## src/rtl/seq_shift_sub_divider.sv

```systemverilog
// seq_shift_sub_divider: restoring divider retiring one quotient bit per clock
// Ports: clk, rst_n (async active-low); start/dividend/divisor request side;
//        busy, done (one-cycle pulse), quotient, remainder, div_by_zero results.
// Optional: define SEQ_DIV_SIGNED_EN for two's-complement operands.
module seq_shift_sub_divider #(
    parameter int WIDTH = 32,
    parameter int CNT_W = $clog2(WIDTH + 1)
) (
    input  logic             clk,
    input  logic             rst_n,
    input  logic             start,
    input  logic [WIDTH-1:0] dividend,
    input  logic [WIDTH-1:0] divisor,
    output logic             busy,
    output logic             done,
    output logic [WIDTH-1:0] quotient,
    output logic [WIDTH-1:0] remainder,
    output logic             div_by_zero
);
    localparam logic [1:0] S_IDLE = 2'd0;
    localparam logic [1:0] S_RUN  = 2'd1;
    localparam logic [1:0] S_DONE = 2'd2;
    logic [1:0]       state_q, state_d;
    logic [WIDTH:0]   r_q, r_d;
    logic [WIDTH-1:0] q_q, q_d, d_q, d_d, quo_q, quo_d, rem_q, rem_d;
    logic [CNT_W-1:0] cnt_q, cnt_d;
    logic             dbz_q, dbz_d;
    logic [WIDTH:0]   shifted, trial;
    logic [WIDTH-1:0] a_mag, b_mag, rem_mag, quo_res, rem_res;
    logic             zero_div;
`ifdef SEQ_DIV_SIGNED_EN
    logic             neg_q_q, neg_q_d, neg_r_q, neg_r_d;
`endif
    always_comb begin
        shifted  = {r_q[WIDTH-1:0], q_q[WIDTH-1]};
        trial    = shifted - {1'b0, d_q};
        zero_div = d_q == '0;
        // with a zero divisor no steps run, so Q still holds the dividend magnitude
        rem_mag  = zero_div ? q_q : r_q[WIDTH-1:0];
`ifdef SEQ_DIV_SIGNED_EN
        a_mag    = dividend[WIDTH-1] ? -dividend : dividend;
        b_mag    = divisor[WIDTH-1] ? -divisor : divisor;
        quo_res  = zero_div ? '1 : (neg_q_q ? -q_q : q_q);
        rem_res  = neg_r_q ? -rem_mag : rem_mag;
        neg_q_d  = neg_q_q;
        neg_r_d  = neg_r_q;
`else
        a_mag    = dividend;
        b_mag    = divisor;
        quo_res  = zero_div ? '1 : q_q;
        rem_res  = rem_mag;
`endif
        state_d  = state_q;
        r_d      = r_q;
        q_d      = q_q;
        d_d      = d_q;
        cnt_d    = cnt_q;
        quo_d    = quo_q;
        rem_d    = rem_q;
        dbz_d    = dbz_q;
        case (state_q)
            S_IDLE: if (start) begin
                q_d     = a_mag;
                d_d     = b_mag;
                r_d     = '0;
                // a zero divisor skips the steps and finalises on the next edge
                cnt_d   = (b_mag == '0) ? '0 : CNT_W'(WIDTH);
                state_d = S_RUN;
`ifdef SEQ_DIV_SIGNED_EN
                neg_q_d = dividend[WIDTH-1] ^ divisor[WIDTH-1];
                neg_r_d = dividend[WIDTH-1];
`endif
            end
            S_RUN: if (cnt_q == '0) begin
                state_d = S_DONE;
                quo_d   = quo_res;
                rem_d   = rem_res;
                dbz_d   = zero_div;
            end else begin
                r_d   = trial[WIDTH] ? shifted : trial;
                q_d   = {q_q[WIDTH-2:0], ~trial[WIDTH]};
                cnt_d = cnt_q - CNT_W'(1);
            end
            S_DONE:  state_d = S_IDLE;
            default: state_d = S_IDLE;
        endcase
    end
    always_ff @(posedge clk or negedge rst_n) begin
        if (!rst_n) begin
            state_q <= S_IDLE;
            r_q     <= '0;
            q_q     <= '0;
            d_q     <= '0;
            cnt_q   <= '0;
            quo_q   <= '0;
            rem_q   <= '0;
            dbz_q   <= 1'b0;
`ifdef SEQ_DIV_SIGNED_EN
            neg_q_q <= 1'b0;
            neg_r_q <= 1'b0;
`endif
        end else begin
            state_q <= state_d;
            r_q     <= r_d;
            q_q     <= q_d;
            d_q     <= d_d;
            cnt_q   <= cnt_d;
            quo_q   <= quo_d;
            rem_q   <= rem_d;
            dbz_q   <= dbz_d;
`ifdef SEQ_DIV_SIGNED_EN
            neg_q_q <= neg_q_d;
            neg_r_q <= neg_r_d;
`endif
        end
    end
    assign busy        = state_q != S_IDLE;
    assign done        = state_q == S_DONE;
    assign quotient    = quo_q;
    assign remainder   = rem_q;
    assign div_by_zero = dbz_q;
endmodule

```

## config.mk

```make
export PLATFORM = asap7
export DESIGN_NAME = seq_shift_sub_divider
export DESIGN_NICKNAME = d
export VERILOG_FILES = /design/src/rtl/seq_shift_sub_divider.sv
export SDC_FILE = /design/constraint.sdc
export NUM_CORES = 1
export LEC_CHECK = 0
export ABC_CLOCK_PERIOD_IN_PS = 290
export BUFFER_PORTS_ARGS = -buffer_cell BUFx2_ASAP7_75t_R
export CAP_MARGIN = 20
export CELL_PAD_IN_SITES_DETAIL_PLACEMENT = 0
export CELL_PAD_IN_SITES_GLOBAL_PLACEMENT = 1
export CORE_MARGIN = 1
export CORE_UTILIZATION = 43
export CORNER = BC
export DETAILED_ROUTE_END_ITERATION = 6
export HOLD_SLACK_MARGIN = 3.0
export PLACE_DENSITY = 0.89
export SYNTH_ARGS = -nofsm -noshare
export SYNTH_HDL_FRONTEND = slang
export SYNTH_SLANG_ARGS = --single-unit
```

## constraint.sdc

```tcl
# times in ps, capacitances in fF
create_clock -name clk -period 290 [get_ports clk]
set_input_delay 29 -clock clk [delete_from_list [all_inputs] [get_ports clk]]
set_output_delay 29 -clock clk [all_outputs]
set_load 2 [all_outputs]
```

# Word level (Yosys, flattened, before mapping)
# Cells that the tools add are included.
[totals]
word_cells = 42
in_bits = 67
out_inout_bits = 67
ff_bits = 169
[op_classes]
addsub = 2
bitwise = 1
mux = 16
n_eq_ne = 5
reduce_logical = 10
[op_table]
columns = ["operator", "count"]
rows = [
  ["$mux 32", 7],
  ["$pmux 32 s2", 2],
  ["$logic_not 32->1", 2],
  ["$sub 33x32->33", 1],
  ["$mux 6", 3],
  ["$pmux 6 s2", 1],
  ["$logic_not 6->1", 1],
  ["$ne 2x2->1 const B", 3],
  ["$reduce_and 2->1", 3],
  ["$sub 6x1->6 const B", 1],
  ["$mux 2", 2],
  ["$pmux 2 s2", 1],
  ["$reduce_bool 2->1", 2],
  ["$reduce_and 3->1", 1],
  ["$eq 2x1->1 const B", 1],
  ["$eq 2x2->1 const B", 1],
  ["$logic_not 2->1", 1],
  ["$not 1->1", 1],
]

# Logic depth before layout (Yosys ltp)
# Gate-level depths: netlist of the first run.
[depth]
word_depth = 4
mapped_depth = 14
mapped_depth_nobuf = 12

# Least setup slack after synthesis of the first run
# No wires, ideal clock.
[synth_path]
path_type = "flip-flop to flip-flop"
start = "register d_q[0]"
end = "register r_q[17]"
t_required_ps = 275.4
stages_incl_launch_ff = 14
setup_slack_ps = -27.4
period_less_slack_ps = 317.4
t_arrival_ps = 302.9
path_cell_list = "DFFASRHQNx1 INVx1 AND2x2 FAx1 MAJx2 OA211x2 OA21x2 OA31x2 AO211x2 XNOR2x1 BUFx6f AND5x1 AO21x1 OR2x2"
[synth_via]
elab_chain_len = 4
[synth_lines]
columns = ["item", "line", "rtl"]
rows = [
  ["start: declaration", "25", "logic [WIDTH-1:0] q_q, q_d, d_q, d_d, quo_q, quo_d, rem_q, rem_d;"],
  ["start signal: assignment", "93", "d_q <= '0;"],
  ["start signal: assignment", "106", "d_q <= d_d;"],
  ["$sub 33x32->33", "36", "trial = shifted - {1'b0, d_q};"],
  ["$mux 32", "80", "r_d = trial[WIDTH] ? shifted : trial;"],
  ["$mux 32", "74", "S_RUN: if (cnt_q == '0) begin"],
  ["$pmux 32 s2", "61", "case (state_q)"],
  ["end signal: assignment", "104", "r_q <= r_d;"],
  ["end: declaration", "24", "logic [WIDTH:0] r_q, r_d;"],
]
# Every way passes these cells. The select of a mux whose other input is x is not followed.
# A chain may end at the register's enable or synchronous reset.

# Worst setup path after layout of the first run
[layout_path]
start = "register d_q[0]"
end = "register r_q[27]"
# Same word-level chain as after synthesis.

==> results by stage, run 1 <==
Critical path:
- At the worst endpoint, the arrival time is 367 ps.
- Of all nets on the critical path, the largest fanout is 7.
- The type of the worst setup path is reg2reg.
- In this run the critical register-to-register path is captured at r_q[27].
- In this run the critical register-to-register path is launched from d_q[0].
- Setup slack on the worst reg-to-reg path comes out at -29 ps.
- STA classifies the critical path endpoint as a flop.
- The kind of start point of the critical path is a flop.
- The number of buffers and inverters on the critical path is 3.
- Walking the worst path, the cells encountered are INVx1, AND2x2, FAx1, MAJx2, OA211x2, OA21x2, OA31x2, AO211x2, XNOR2x1, BUFx6f, BUFx12f, AND4x1, AO21x1, AO221x1.
- The number of cells on the worst reg-to-reg path is 14.
- The critical path required time is 338 ps.
- The master of the slowest instance on the critical path is DFFASRHQNx1_ASAP7_75t_R.
- In this design, the stage delay of the slowest critical-path cell is approximately 43 ps.
- The cell type group with the largest total delay on the critical path is compound AO/OA/AOI/OAI gates.

Drt:
- The detailed router put a total of around 1.5 mm of wire on M2.
- The average routed wire per standard cell is 2.21 um.
- The count of nets left with antenna violations after detail routing is 0.
- The first routing iteration left 290 violations.
- The detailed router placed 13,100 vias in this run.
- The number of iterations in the first detailed-routing pass is 4.
- In the routed design, unresolved DRC markers number 0.
- The overall routed net length is between 4 and 5 mm.
- Using the TritonRoute via totals, the vias-per-cell ratio works out to 7.10.
- Detailed routing placed a total of between 1.5 and 2 mm of wire on M3.
- Wire segments on M4 add up to roughly 540 um in the final route.

Yosys:
- Among all flip-flop cells after synthesis, the most frequent one is DFFASRHQNx1_ASAP7_75t_R.
- In the post-synthesis netlist, the cell with the most instances is DFFASRHQNx1_ASAP7_75t_R.
- Each instance of the synthesized netlist takes up on average about 0.14 um^2.
- The commonest cells after synthesis are DFFASRHQNx1_ASAP7_75t_R, INVx1_ASAP7_75t_R, AO21x1_ASAP7_75t_R.
- The share of the yosys chip area belonging to registers is between 40% and 50%.
- The share of the synthesized area in the top cell type is between 40% and 50%.
- For this run, the number of Yosys warnings is 1.
- In the post-synthesis netlist, the biggest area contributors are DFFASRHQNx1_ASAP7_75t_R, AO21x1_ASAP7_75t_R, OA211x2_ASAP7_75t_R.
- The synthesized design spends more area on one cell type than any other, namely DFFASRHQNx1_ASAP7_75t_R.
- The number of storage elements in the synthesis netlist is 169.
- The share of async-settable or async-resettable flops after synthesis is 100%.
- The post-synth design cell area is 158 um^2.
- The synthesized instance count is 1,150.
- In this run, distinct cell masters in the synthesized netlist total 40.

Floorplanning:
- Measured along the x axis, the die boundary spans about 21 um.
- The row count is 70.
- From bottom edge to top edge, the die measures 21.2 um.
- The die footprint is between 400 and 500 um^2.
- In this run the count of I/O pins placed on the die edge is ~130.
- The starting density of the core is between 40% and 50%.
- The placeable core region is 361 um^2.

Global routing:
- For this run the aggregate overflow at the end of global routing stands at 0.
- The wire length of the first global-routing pass is 6.34 mm.
- Entering global routing, the biggest net connects 66 pins.
- The number of global-route vias before repair is 12,000.
- Global routing used 11.0% of the available tracks across all layers.

Placed design:
- During placement, the flow inserted port buffers numbering 133.
- The half-perimeter wire length after placement is between 3 and 4 mm.
- The final RePlAce weighted congestion is 0.585.
- Prior to clock tree synthesis, the placed netlist has a worst setup slack of -31.8 ps.

Power:
- In this run the power density over the cells is 43,100 nW/um^2.
- The static leakage is 112 nW.
- After layout, the design draws a total of 8.83 mW.
- VDD sags by at most around 14 mV.

Min path:
- The origin of the worst min-delay path is dividend[13].
- Along the worst hold path, the cell count comes to 5.
- The class of the most critical hold timing path is in2reg.
- The worst min-delay path endpoint is q_q[13].

Outcome:
- The checks that failed: setup timing.
- The run finished, with violations left.

Clock tree:
- TritonCTS created 17 clock buffers.
- CTS built an H-tree with a depth of 4.
- Clock-pin slew was measured on the worst setup and hold paths at 15 ps.
- The buffer type at the clock tree root is BUFx4_ASAP7_75t_R.
- Clock latency on the worst-skew pair, taken at its later pin, is 65 ps.
- TritonCTS built the clock tree.
- Counting along the longest clock path gives a buffer depth of 2.
- Clock tree synthesis found a total of roughly 170 sinks.

Cells and area:
- The share of cells above drive strength 1 is 43.4%.
- Cells fill 56.7% of the core in the end.
- The filler cells instantiated in the layout total 1,843.
- For this run, the post-layout net count is about 1,800.
- The repair_antennas step left the layout with diodes totalling 0.
- The growth of design area from synthesis to finish is 29.7%.

Timing:
- The fmax is 3130 MHz.
- The worst max-slew margin expressed relative to the limit is 55.1%.
- The clock arrives with 5.00 ps of skew.
- The final critical-path setup slack is -29.2 ps.
- The final hold violation count is 0.
- The final max-slew violation count is 0.
- The actual transition at the worst max-transition pin is 144 ps.
- Setup total negative slack on the finished layout was measured at -663 ps.
- The final worst-path cycle share is 110%.
- Setup repair after global routing could not meet its margin everywhere.
- The count of final setup violators is 32.
- Counting I/O delays and the setup requirement, the final critical path takes approximately 320 ps.

Flow run:
- The tool flagged a number of max-cap violations equal to 0.
==> routing by layer <==
metal | part of all wire [%] | track usage, %
M2 | 37 | 27.6
M3 | 48 | 21.9
M4 | 13 | 2.63
M5 | 1.7 | 1.77
M6 | 0.073 | 0
M7 | 0 | 0
==> report_power, final <==
part           switching, mW  internal, mW
Sequential             0.402          1.53
Combinational           2.70          3.42
Clock                  0.363         0.413
==> layout by cell type (no fill, tap or decap), types with 5 or more instances in the layout <==
cell,instances
BUFx2_ASAP7_75t_R,262
DFFASRHQNx1_ASAP7_75t_R,169
TIEHIx1_ASAP7_75t_R,169
BUFx3_ASAP7_75t_R,154
INVx1_ASAP7_75t_R,153
AO21x1_ASAP7_75t_R,144
OA211x2_ASAP7_75t_R,80
AOI21x1_ASAP7_75t_R,75
AND2x2_ASAP7_75t_R,57
NAND2x1_ASAP7_75t_R,57
AND3x1_ASAP7_75t_R,51
XNOR2x2_ASAP7_75t_R,41
NOR2x1_ASAP7_75t_R,37
OA21x2_ASAP7_75t_R,24
MAJx2_ASAP7_75t_R,22
BUFx6f_ASAP7_75t_R,19
AO32x1_ASAP7_75t_R,17
OR3x1_ASAP7_75t_R,17
BUFx10_ASAP7_75t_R,16
AO22x1_ASAP7_75t_R,15
XNOR2x1_ASAP7_75t_R,14
AND4x1_ASAP7_75t_R,13
OR2x2_ASAP7_75t_R,13
XOR2x2_ASAP7_75t_R,11
AND2x4_ASAP7_75t_R,9
OR4x1_ASAP7_75t_R,9
NAND3x1_ASAP7_75t_R,6
AO221x1_ASAP7_75t_R,6
OA31x2_ASAP7_75t_R,5
OAI21x1_ASAP7_75t_R,5
INVx4_ASAP7_75t_R,5
==> per-stage QoR <==
| stage | std cells | hold WS, ps | cell area, um^2 |
|---|---|---|---|
| final | 1849 | 4.57 | 205 |
| after global routing | 1849 | 3.34 | 205 |
| after CTS | 1843 | 3.27 | 204 |
| after detailed placement | 1678 | 39.6 | 189 |
| after global placement | 1678 | 39.4 | 189 |
| after floorplan | 1318 | 12.1 | 166 |
==> area by class of cell <==
cell class | instances | area (um^2) | share of cell area [%]
multi-input cells | 751 | 81.7 | 39.9
flip-flops and latches | 169 | 64.1 | 31.3
repair buffers | 436 | 35.6 | 17.4
tie cells | 169 | 7.39 | 3.61
inverters | 153 | 6.69 | 3.27
well taps | 140 | 4.08 | 1.99
clock buffers | 20 | 4.01 | 1.96
clock inverters | 11 | 1.24 | 0.605
==> worst register-to-register path: cells and delay by family, from the launching register on <==
kind	cells	stage delay [ps]
buf+inv	3	45
flops	1	43
simple gates	2	39
xor+xnor	1	21
fa+ha+maj	2	46
compound gates	6	109
==> registers in the layout (all words and copies together), names as in the netlist <==
name and cells:
remainder 32, r_q 32, d_q 32, state_q 2
div_by_zero 1, quotient 32, cnt_q 6, q_q 32
==> worst max path at each step <==
stage            from       to  cells after the start
6_report       d_q[0]  r_q[27]                     14
3_5_place_dp   d_q[0]   r_q[3]                     14
2_1_floorplan  d_q[0]  r_q[17]                     13
5_1_grt        d_q[0]  r_q[27]                     14
3_3_place_gp   d_q[0]   r_q[3]                     14
4_1_cts        d_q[0]  r_q[27]                     14
==> cells by family after synthesis <==
group | synth area share [%]
buffers and inverters | 8.19
adder cells (fa/ha/maj) | 1.96
AND/OR/NAND/NOR | 16.2
other | 0.0277
AO/OA/AOI/OAI | 26.3
flip-flops | 40.6
XOR/XNOR | 6.83
==> repair_timing <==
action                                 in CTS  in global routing
cloned                                      1                  0
setup endpoints to repair                  33                 33
hold buffers                              129                  1
pin swaps                                  14                  7
setup buffers                               4                  7
endpoints found under the hold margin     106                  1
resized for setup                          13                  1
Note: power is estimated with default switching activity, not from simulation.
==> inputs of run 2 (changes only) <==
--- a/config.mk
+++ b/config.mk
@@ -13,6 +13,7 @@
 export CORE_MARGIN = 1
 export CORE_UTILIZATION = 43
 export CORNER = BC
+export CTS_BUF_LIST = BUFx8_ASAP7_75t_R BUFx16f_ASAP7_75t_R
 export DETAILED_ROUTE_END_ITERATION = 6
 export HOLD_SLACK_MARGIN = 3.0
 export PLACE_DENSITY = 0.89
==> run 2 against run 1 <==
Against the previous run: global-route usage fell by 0.067 points; the run still ends with setup timing unresolved; highest routed layer is now M5; die area did not move; total power rose by 0.99%; utilization fell by 0.27 points; via count fell by 2.0%; critical endpoint unchanged; design area fell by 0.48%; wire length fell by 1.1%; critical path type unchanged; critical path depth did not move; sequential power barely moved; worst hold slack got worse by 1.4 ps; fmax barely moved.
==> results by stage, run 2 (same netlist as run 1, synthesis figures left out) <==
Power:
- The fraction of power spent switching nets is 39.0% (was 39.2%).
- The maximum ir drop on the vdd rail is 15.4 mV (was 14.3 mV).
- The part of the power in combinational logic is 67.4% (was 69.3%).
- The sequential share of power was 21.7% (was 21.9%).
- The net switching power was 3.47 mW (was 3.46 mW).
- The internal power contribution is 5.44 mW (was 5.37 mW).
- The power per standard cell area is 43,800 nW/um^2 (was 43,100 nW/um^2).
- The part of the power in the clock network is 10.9% (was 8.8%).
- The static leakage is 112 nW (about the same).

Critical path:
- The critical path required time is 333 ps (was 338 ps).
- The capturing element type of the critical path is a flop (unchanged).
- The launch point of the worst path is d_q[0] (unchanged).
- The type of the worst setup path was reg2reg (unchanged).
- The origin of the critical flop-to-flop path is d_q[0] (unchanged).
- The worst-case register-to-register setup slack is -29 ps (about the same).
- The cell count of the worst reg-to-reg path was 14 (unchanged).
- The peak fanout along the critical path is 6 (was 7).
- The kind of start point of the critical path was a flop (unchanged).
- The worst reg2reg path endpoint is r_q[27] (unchanged).
- The critical path data arrival time is 362 ps (was 367 ps).
- The capturing element of the worst setup path is r_q[27] (unchanged).

Cells and area:
- Top library cells by usage in the layout, fill and taps aside: BUFx2_ASAP7_75t_R, DFFASRHQNx1_ASAP7_75t_R, TIEHIx1_ASAP7_75t_R, INVx1_ASAP7_75t_R, BUFx3_ASAP7_75t_R (was BUFx2_ASAP7_75t_R, DFFASRHQNx1_ASAP7_75t_R, TIEHIx1_ASAP7_75t_R, BUFx3_ASAP7_75t_R, INVx1_ASAP7_75t_R).
- The total number of nets in the final design came to 1,731 (was 1,765).
- The filler-free cell count of the finished design is 1,815 (was 1,849).
- The antenna diode count was 0 (unchanged).
- The commonest non-fill, non-tap cell in the layout is BUFx2_ASAP7_75t_R (unchanged).
- The growth of design area from synthesis to finish is 29.0% (was 29.7%).
- The finished layout cell area was 204 um^2 (was 205 um^2).
- The share of cells above drive strength 1 is 42.1% (was 43.4%).

Timing:
- The final max-slew violation count is 0 (unchanged).
- The worst max-slew margin expressed relative to the limit is 58.7% (was 55.1%).
- Setup repair after global routing missed its margin: true (unchanged).
- The final critical-path setup slack is -28.9 ps (was -29.2 ps).
- The actual transition at the worst max-transition pin is 132 ps (was 144 ps).
- The minimum clock period after layout was 319 ps (about the same).
- The final hold violation count came to 0 (unchanged).
- The final worst clock skew was 5.88 ps (was 5.00 ps).
- The final worst-path cycle share is 110% (about the same).
- The fmax was 3140 MHz (was 3130 MHz).
- The count of final setup violators came to 32 (unchanged).

Placed design:
- The total of buffers placed on input and output ports is 133 (unchanged).
- The post-placement cell count is 1,678 (unchanged).
- The half-perimeter wire length after placement is 3.06 mm (unchanged).
- The final RePlAce weighted congestion is 0.585 (unchanged).
- The instance area after placement is 189 um^2 (unchanged).
- The minimum setup slack after placement is -31.8 ps (unchanged).

Global routing:
- The number of global-route vias before repair came to 11,800 (was 12,000).
- The global-route M2 utilization was 27.5% (was 27.6%).
- The leftover overflow at the end of global routing is 0 (unchanged).
- The largest net degree at the start of global routing is 66 (unchanged).
- The global-route track usage on M3 is 21.4% (was 21.9%).
- The M4 capacity usage during global routing came to 2.68% (was 2.63%).
- The busiest metal layer after global routing is M2 (unchanged).
- The wire length of the first global-routing pass is 6.30 mm (was 6.34 mm).
- The global-route total usage across every layer came to 11.0% (about the same).

Clock tree:
- The later-pin clock latency in the skew report is 60 ps (was 65 ps).
- The number of clock sinks is 169 (unchanged).
- The number of levels in the clock H-tree is 4 (unchanged).
- The register clock-pin slew on the reported worst setup and hold paths is 12 ps (was 15 ps).
- The largest buffer count on any clock path came to 2 (unchanged).
- The clock tree from TritonCTS is built (unchanged).
- The CTS buffer count is 17 (unchanged).
- The buffer type at the clock tree root was BUFx8_ASAP7_75t_R (was BUFx4_ASAP7_75t_R).

Drt:
- The count of nets left with antenna violations after detail routing is 0 (unchanged).
- The number of design rule violations left after detail routing came to 0 (unchanged).
- The mean number of vias per cell is 7.08 (was 7.10).
- The average routed wire per standard cell was 2.23 um (was 2.21 um).
- The overall routed net length came to 4.04 mm (was 4.09 mm).
- The number of iterations in the first detailed-routing pass is 4 (unchanged).
- The count of vias placed by the detailed router was 12,900 (was 13,100).
- The violation count after the first detailed-routing iteration came to 308 (was 290).

Min path:
- The class of the most critical hold timing path is in2async (was in2reg).

Floorplanning:
- The starting density of the core is 43.7% (unchanged).
- The horizontal die dimension was 21.2 um (unchanged).
- The placeable core region was 361 um^2 (unchanged).
- The number of top-level pins was 134 (unchanged).
- The die footprint is 448 um^2 (unchanged).
- The die span in y is 21.2 um (unchanged).
- The row count came to 70 (unchanged).

Outcome:
- Violated checks: setup timing (unchanged).
- Status: complete, but fails checks (unchanged).

Flow run:
- The number of max-capacitance violations reported came to 0 (unchanged).
[run 2: cell type report]
cell class / instances / area (um^2)
well taps: 140 / 4.08
repair buffers: 402 / 33.2
tie cells: 169 / 7.39
flip-flops and latches: 169 / 64.1
fillers: 1842 / 158
clock inverters: 13 / 1.36
inverters: 153 / 6.69
multi-input cells: 751 / 81.5
clock buffers: 18 / 5.48
[run 2: layer usage]
layer / share of wire [%] / routed length [um]
M7: 0 / 0
M2: 37 / 1500
M4: 13 / 543
M6: 0 / 0
M3: 47 / 1920
M5: 2.0 / 79
[run 2: power groups by stage]
| stage | Sequential, mW | Combinational, mW | Clock [mW] |
|---|---|---|---|
| 3_3_place_gp | 1.94 | 5.71 | 0 |
| 4_1_cts | 1.93 | 5.97 | 0.978 |
| 3_5_place_dp | 1.94 | 5.78 | 0 |
| 2_1_floorplan | 1.92 | 4.43 | 0 |
| 5_1_grt | 1.96 | 6.23 | 1.01 |
| 6_report | 1.93 | 6.01 | 0.973 |
[run 2: how the worst min path moves through the flow]
| stage | slack (ps) | cells after the start | start | end |
|---|---|---|---|---|
| 2_1_floorplan | 12 | 0 | rst_n | cnt_q[0] |
| 3_3_place_gp | 39 | 1 | quotient[5] | quotient[5] |
| 3_5_place_dp | 40 | 1 | quotient[29] | quotient[29] |
| 4_1_cts | 3 | 4 | divisor[27] | d_q[27] |
| 5_1_grt | 4 | 4 | divisor[27] | d_q[27] |
| 6_report | 3 | 3 | rst_n | cnt_q[5] |
[run 2: metrics by stage]
step | hold slack (ps) | utilization (%) | power [mW] | TNS, ps
floorplan | 12.1 | - | 6.35 | -534
global placement | 39.4 | 52.2 | 7.65 | -546
detailed placement | 39.6 | 52.2 | 7.72 | -694
CTS | 3.00 | 56.4 | 8.88 | -591
global route | 3.85 | 56.4 | 9.20 | -872
finish | 3.18 | 56.4 | 8.92 | -622
[run 2: what timing repair did]
item,in CTS,in global routing
pin swaps,15,10
cloned,1,0
hold buffers,98,0
gates resized for setup,13,2
endpoints found under the hold margin,106,0
setup buffers,6,2
endpoints found under the setup margin,33,33
[run 2: worst max-delay path, stage by stage, from the launching register on]
cell	delay, ps
DFFASRHQNx1_ASAP7_75t_R	42
INVx1_ASAP7_75t_R	9
AND2x2_ASAP7_75t_R	18
FAx1_ASAP7_75t_R	22
MAJx2_ASAP7_75t_R	24
OA211x2_ASAP7_75t_R	21
OA21x2_ASAP7_75t_R	18
OA31x2_ASAP7_75t_R	20
AO211x2_ASAP7_75t_R	23
XNOR2x1_ASAP7_75t_R	21
BUFx6f_ASAP7_75t_R	19
BUFx12f_ASAP7_75t_R	14
AND4x1_ASAP7_75t_R	21
AO21x1_ASAP7_75t_R	12
AO221x1_ASAP7_75t_R	14
==> inputs of run 3 (changes only) <==
==> config.mk (replaced) <==
export PLATFORM = asap7
export DESIGN_NAME = seq_shift_sub_divider
export DESIGN_NICKNAME = d
export VERILOG_FILES = /design/src/rtl/seq_shift_sub_divider.sv
export SDC_FILE = /design/constraint.sdc
export NUM_CORES = 1
export LEC_CHECK = 0
export ABC_CLOCK_PERIOD_IN_PS = 275
export BUFFER_PORTS_ARGS = -buffer_cell BUFx2_ASAP7_75t_R
export CAP_MARGIN = 20
export CORE_MARGIN = 1
export CORE_UTILIZATION = 54
export CORNER = BC
export CTS_BUF_LIST = BUFx8_ASAP7_75t_R BUFx16f_ASAP7_75t_R
export DETAILED_ROUTE_END_ITERATION = 6
export HOLD_SLACK_MARGIN = 3.0
export PLACE_DENSITY = 0.9
export SYNTH_ARGS = -nofsm -noshare
export SYNTH_HDL_FRONTEND = slang
export SYNTH_SLANG_ARGS = --single-unit
==> constraint.sdc (replaced) <==
# times in ps, capacitances in fF
create_clock -name clk -period 275 [get_ports clk]
set_input_delay 27.5 -clock clk [delete_from_list [all_inputs] [get_ports clk]]
set_output_delay 27.5 -clock clk [all_outputs]
set_load 2 [all_outputs]
==> run 3 against run 2 <==
Against the previous run: the run still ends with setup timing unresolved; clock skew is 1.6 ps higher; sequential share of layout area fell by 0.31 points; flip-flop and latch count is the same; wire length grew 5.4%; setup slack worse by 20 ps; register-to-register slack got worse by 20 ps; fmax fell by 1.6%; utilization grew 14 points; via count grew 5.2%; clock power up 11%; total power grew 7.3%.
==> results by stage, run 3 (same netlist as run 1, synthesis figures left out) <==
Outcome:
- Status: complete, but fails checks (unchanged).
- Violated checks: setup timing (unchanged).

Global routing:
- The largest net degree at the start of global routing is 66 (unchanged).
- The number of global-route vias before repair is 12,200 (was 11,800).
- The leftover overflow at the end of global routing came to 0 (unchanged).
- The global-route total usage across every layer is 14.1% (was 11.0%).
- The wire length of the first global-routing pass is 6.54 mm (was 6.30 mm).

Power:
- The maximum ir drop on the vdd rail is 17.3 mV (was 15.4 mV).
- The total power is 9.57 mW (was 8.92 mW).
- The power per standard cell area came to 46,500 nW/um^2 (was 43,800 nW/um^2).
- The static leakage is 113 nW (was 112 nW).

Min path:
- The worst hold path terminates at d_q[25].
- The class of the most critical hold timing path is in2reg (was in2async).
- The origin of the worst min-delay path is divisor[25].
- The worst hold path passes through 4 cells.

Clock tree:
- The number of levels in the clock H-tree is 4 (unchanged).
- The number of clock sinks is 169 (unchanged).
- The CTS buffer count came to 17 (unchanged).
- The later-pin clock latency in the skew report is 63 ps (was 60 ps).
- The clock tree from TritonCTS is built (unchanged).
- The largest buffer count on any clock path is 2 (unchanged).
- The register clock-pin slew on the reported worst setup and hold paths is 13 ps (was 12 ps).
- The buffer type at the clock tree root is BUFx8_ASAP7_75t_R (unchanged).

Floorplanning:
- The horizontal die dimension is 19.1 um (was 21.2 um).
- The number of top-level pins was 134 (unchanged).
- The die footprint is 365 um^2 (was 448 um^2).
- The starting density of the core is 54.4% (was 43.7%).
- The die span in y was 19.1 um (was 21.2 um).
- The row count came to 63 (was 70).
- The placeable core region is 290 um^2 (was 361 um^2).

Critical path:
- The cell count of the worst reg-to-reg path is 14 (unchanged).
- The worst-case register-to-register setup slack is -49 ps (was -29 ps).
- The kind of start point of the critical path is a flop (unchanged).
- The critical path data arrival time is 367 ps (was 362 ps).
- The origin of the critical flop-to-flop path is d_q[0] (unchanged).
- The type of the worst setup path is reg2reg (unchanged).
- The worst reg2reg path endpoint is r_q[21] (was r_q[27]).
- The critical path required time is 318 ps (was 333 ps).
- The peak fanout along the critical path is 13 (was 6).
- The capturing element type of the critical path was a flop (unchanged).

Drt:
- The average routed wire per standard cell came to 2.35 um (was 2.23 um).
- The violation count after the first detailed-routing iteration is 431 (was 308).
- The count of nets left with antenna violations after detail routing is 0 (unchanged).
- The number of iterations in the first detailed-routing pass is 5 (was 4).
- The mean number of vias per cell is 7.45 (was 7.08).
- The overall routed net length is 4.26 mm (was 4.04 mm).
- The count of vias placed by the detailed router came to 13,500 (was 12,900).
- The number of design rule violations left after detail routing is 0 (unchanged).

Timing:
- Setup repair after global routing missed its margin: true (unchanged).
- The count of final setup violators is 33 (was 32).
- The actual transition at the worst max-transition pin is 188 ps (was 132 ps).
- The minimum clock period after layout is 324 ps (was 319 ps).
- The final critical-path setup slack came to -49.2 ps (was -28.9 ps).
- The final worst clock skew is 7.51 ps (was 5.88 ps).
- The worst max-slew margin expressed relative to the limit is 41.1% (was 58.7%).
- The final hold violation count is 0 (unchanged).
- The fmax is 3080 MHz (was 3140 MHz).
- The final max-slew violation count is 0 (unchanged).
- The final worst-path cycle share was 118% (was 110%).

Cells and area:
- The share of the core filled with cells is 70.9% (was 56.4%).
- The share of cells above drive strength 1 was 42.6% (was 42.1%).
- The antenna diode count is 0 (unchanged).
- The growth of design area from synthesis to finish is 30.3% (was 29.0%).
- The total number of nets in the final design is 1,744 (was 1,731).
- Top library cells by usage in the layout, fill and taps aside: BUFx2_ASAP7_75t_R, DFFASRHQNx1_ASAP7_75t_R, TIEHIx1_ASAP7_75t_R, BUFx3_ASAP7_75t_R, INVx1_ASAP7_75t_R (was BUFx2_ASAP7_75t_R, DFFASRHQNx1_ASAP7_75t_R, TIEHIx1_ASAP7_75t_R, INVx1_ASAP7_75t_R, BUFx3_ASAP7_75t_R).
- The number of inserted filler cells in the final layout is 1,083 (was 1,842).
- The commonest non-fill, non-tap cell in the layout was BUFx2_ASAP7_75t_R (unchanged).

Flow run:
- The number of max-capacitance violations reported was 0 (unchanged).

Placed design:
- The final RePlAce weighted congestion is 0.621 (was 0.585).
- The total of buffers placed on input and output ports was 133 (unchanged).
- The half-perimeter wire length after placement is 2.96 mm (was 3.06 mm).
-- run 3: worst max path at each step --
stage / startpoint / endpoint / slack [ps] / depth (start not counted)
finish: d_q[0] / r_q[21] / -49 / 14
detailed placement: d_q[0] / r_q[10] / -42 / 14
global placement: d_q[0] / r_q[6] / -36 / 14
floorplan: d_q[0] / r_q[17] / -42 / 13
global route: d_q[0] / r_q[21] / -52 / 14
CTS: d_q[0] / r_q[12] / -40 / 14
-- run 3: layout make-up --
class / count / area, um^2 / share of cell area, %
multi-input combinational: 751 / 81.6 / 39.6
sequential: 169 / 64.1 / 31.1
timing repair buffer: 415 / 34.1 / 16.6
tie: 169 / 7.39 / 3.59
inverter: 153 / 6.69 / 3.25
clock buffer: 17 / 5.31 / 2.58
tap: 126 / 3.67 / 1.79
clock inverter: 15 / 3.03 / 1.47
-- run 3: worst max-delay path, cell delays in order, from the launching register on --
cell                     delay, ps
DFFASRHQNx1_ASAP7_75t_R         44
INVx1_ASAP7_75t_R               12
AND2x2_ASAP7_75t_R              18
FAx1_ASAP7_75t_R                17
MAJx2_ASAP7_75t_R               26
OA211x2_ASAP7_75t_R             24
OA21x2_ASAP7_75t_R              20
OA31x2_ASAP7_75t_R              19
AO211x2_ASAP7_75t_R             21
XNOR2x1_ASAP7_75t_R             20
BUFx6f_ASAP7_75t_R              20
BUFx6f_ASAP7_75t_R              18
OR3x1_ASAP7_75t_R               21
OA21x2_ASAP7_75t_R              15
NAND2x2_ASAP7_75t_R              7
-- run 3: routing by layer --
layer  GRT usage [%]  up-vias  wire, um
M1                 -     4797         -
M2              32.3     7219      1240
M3              29.9     1402      2170
M6                 0        0         3
M7                 0        -         0
M5              2.26        4        82
M4              4.41      104       767
-- run 3: power by group --
| group | internal, mW | total, mW | switching, mW |
|---|---|---|---|
| sequential | 1.61 | 2.05 | 0.433 |
| combinational | 3.53 | 6.44 | 2.91 |
| clock | 0.602 | 1.08 | 0.475 |
| total | 5.75 | 9.57 | 3.82 |
-- run 3: repair_timing --
action / in CTS / in global routing
resized for setup: 5 / 1
hold buffers: 98 / 0
setup buffers: 5 / 1
pin swaps: 18 / 7
gates cloned: 0 / 0
hold endpoints to repair: 101 / 0
endpoints found under the setup margin: 33 / 33
-- run 3: metrics by stage --
| step | TNS [ps] | worst slack (ps) | instance area, um^2 | hold slack, ps | std cells |
|---|---|---|---|---|---|
| CTS | -1070 | -39.7 | 206 | 3.32 | 1815 |
| global route | -1432 | -52.2 | 206 | 3.14 | 1815 |
| finish | -1318 | -49.2 | 206 | 3.22 | 1815 |
| detailed placement | -1130 | -42.1 | 190 | 39.4 | 1680 |
| global placement | -968 | -36.4 | 190 | 39.3 | 1680 |
| floorplan | -1029 | -42.4 | 166 | 10.6 | 1318 |
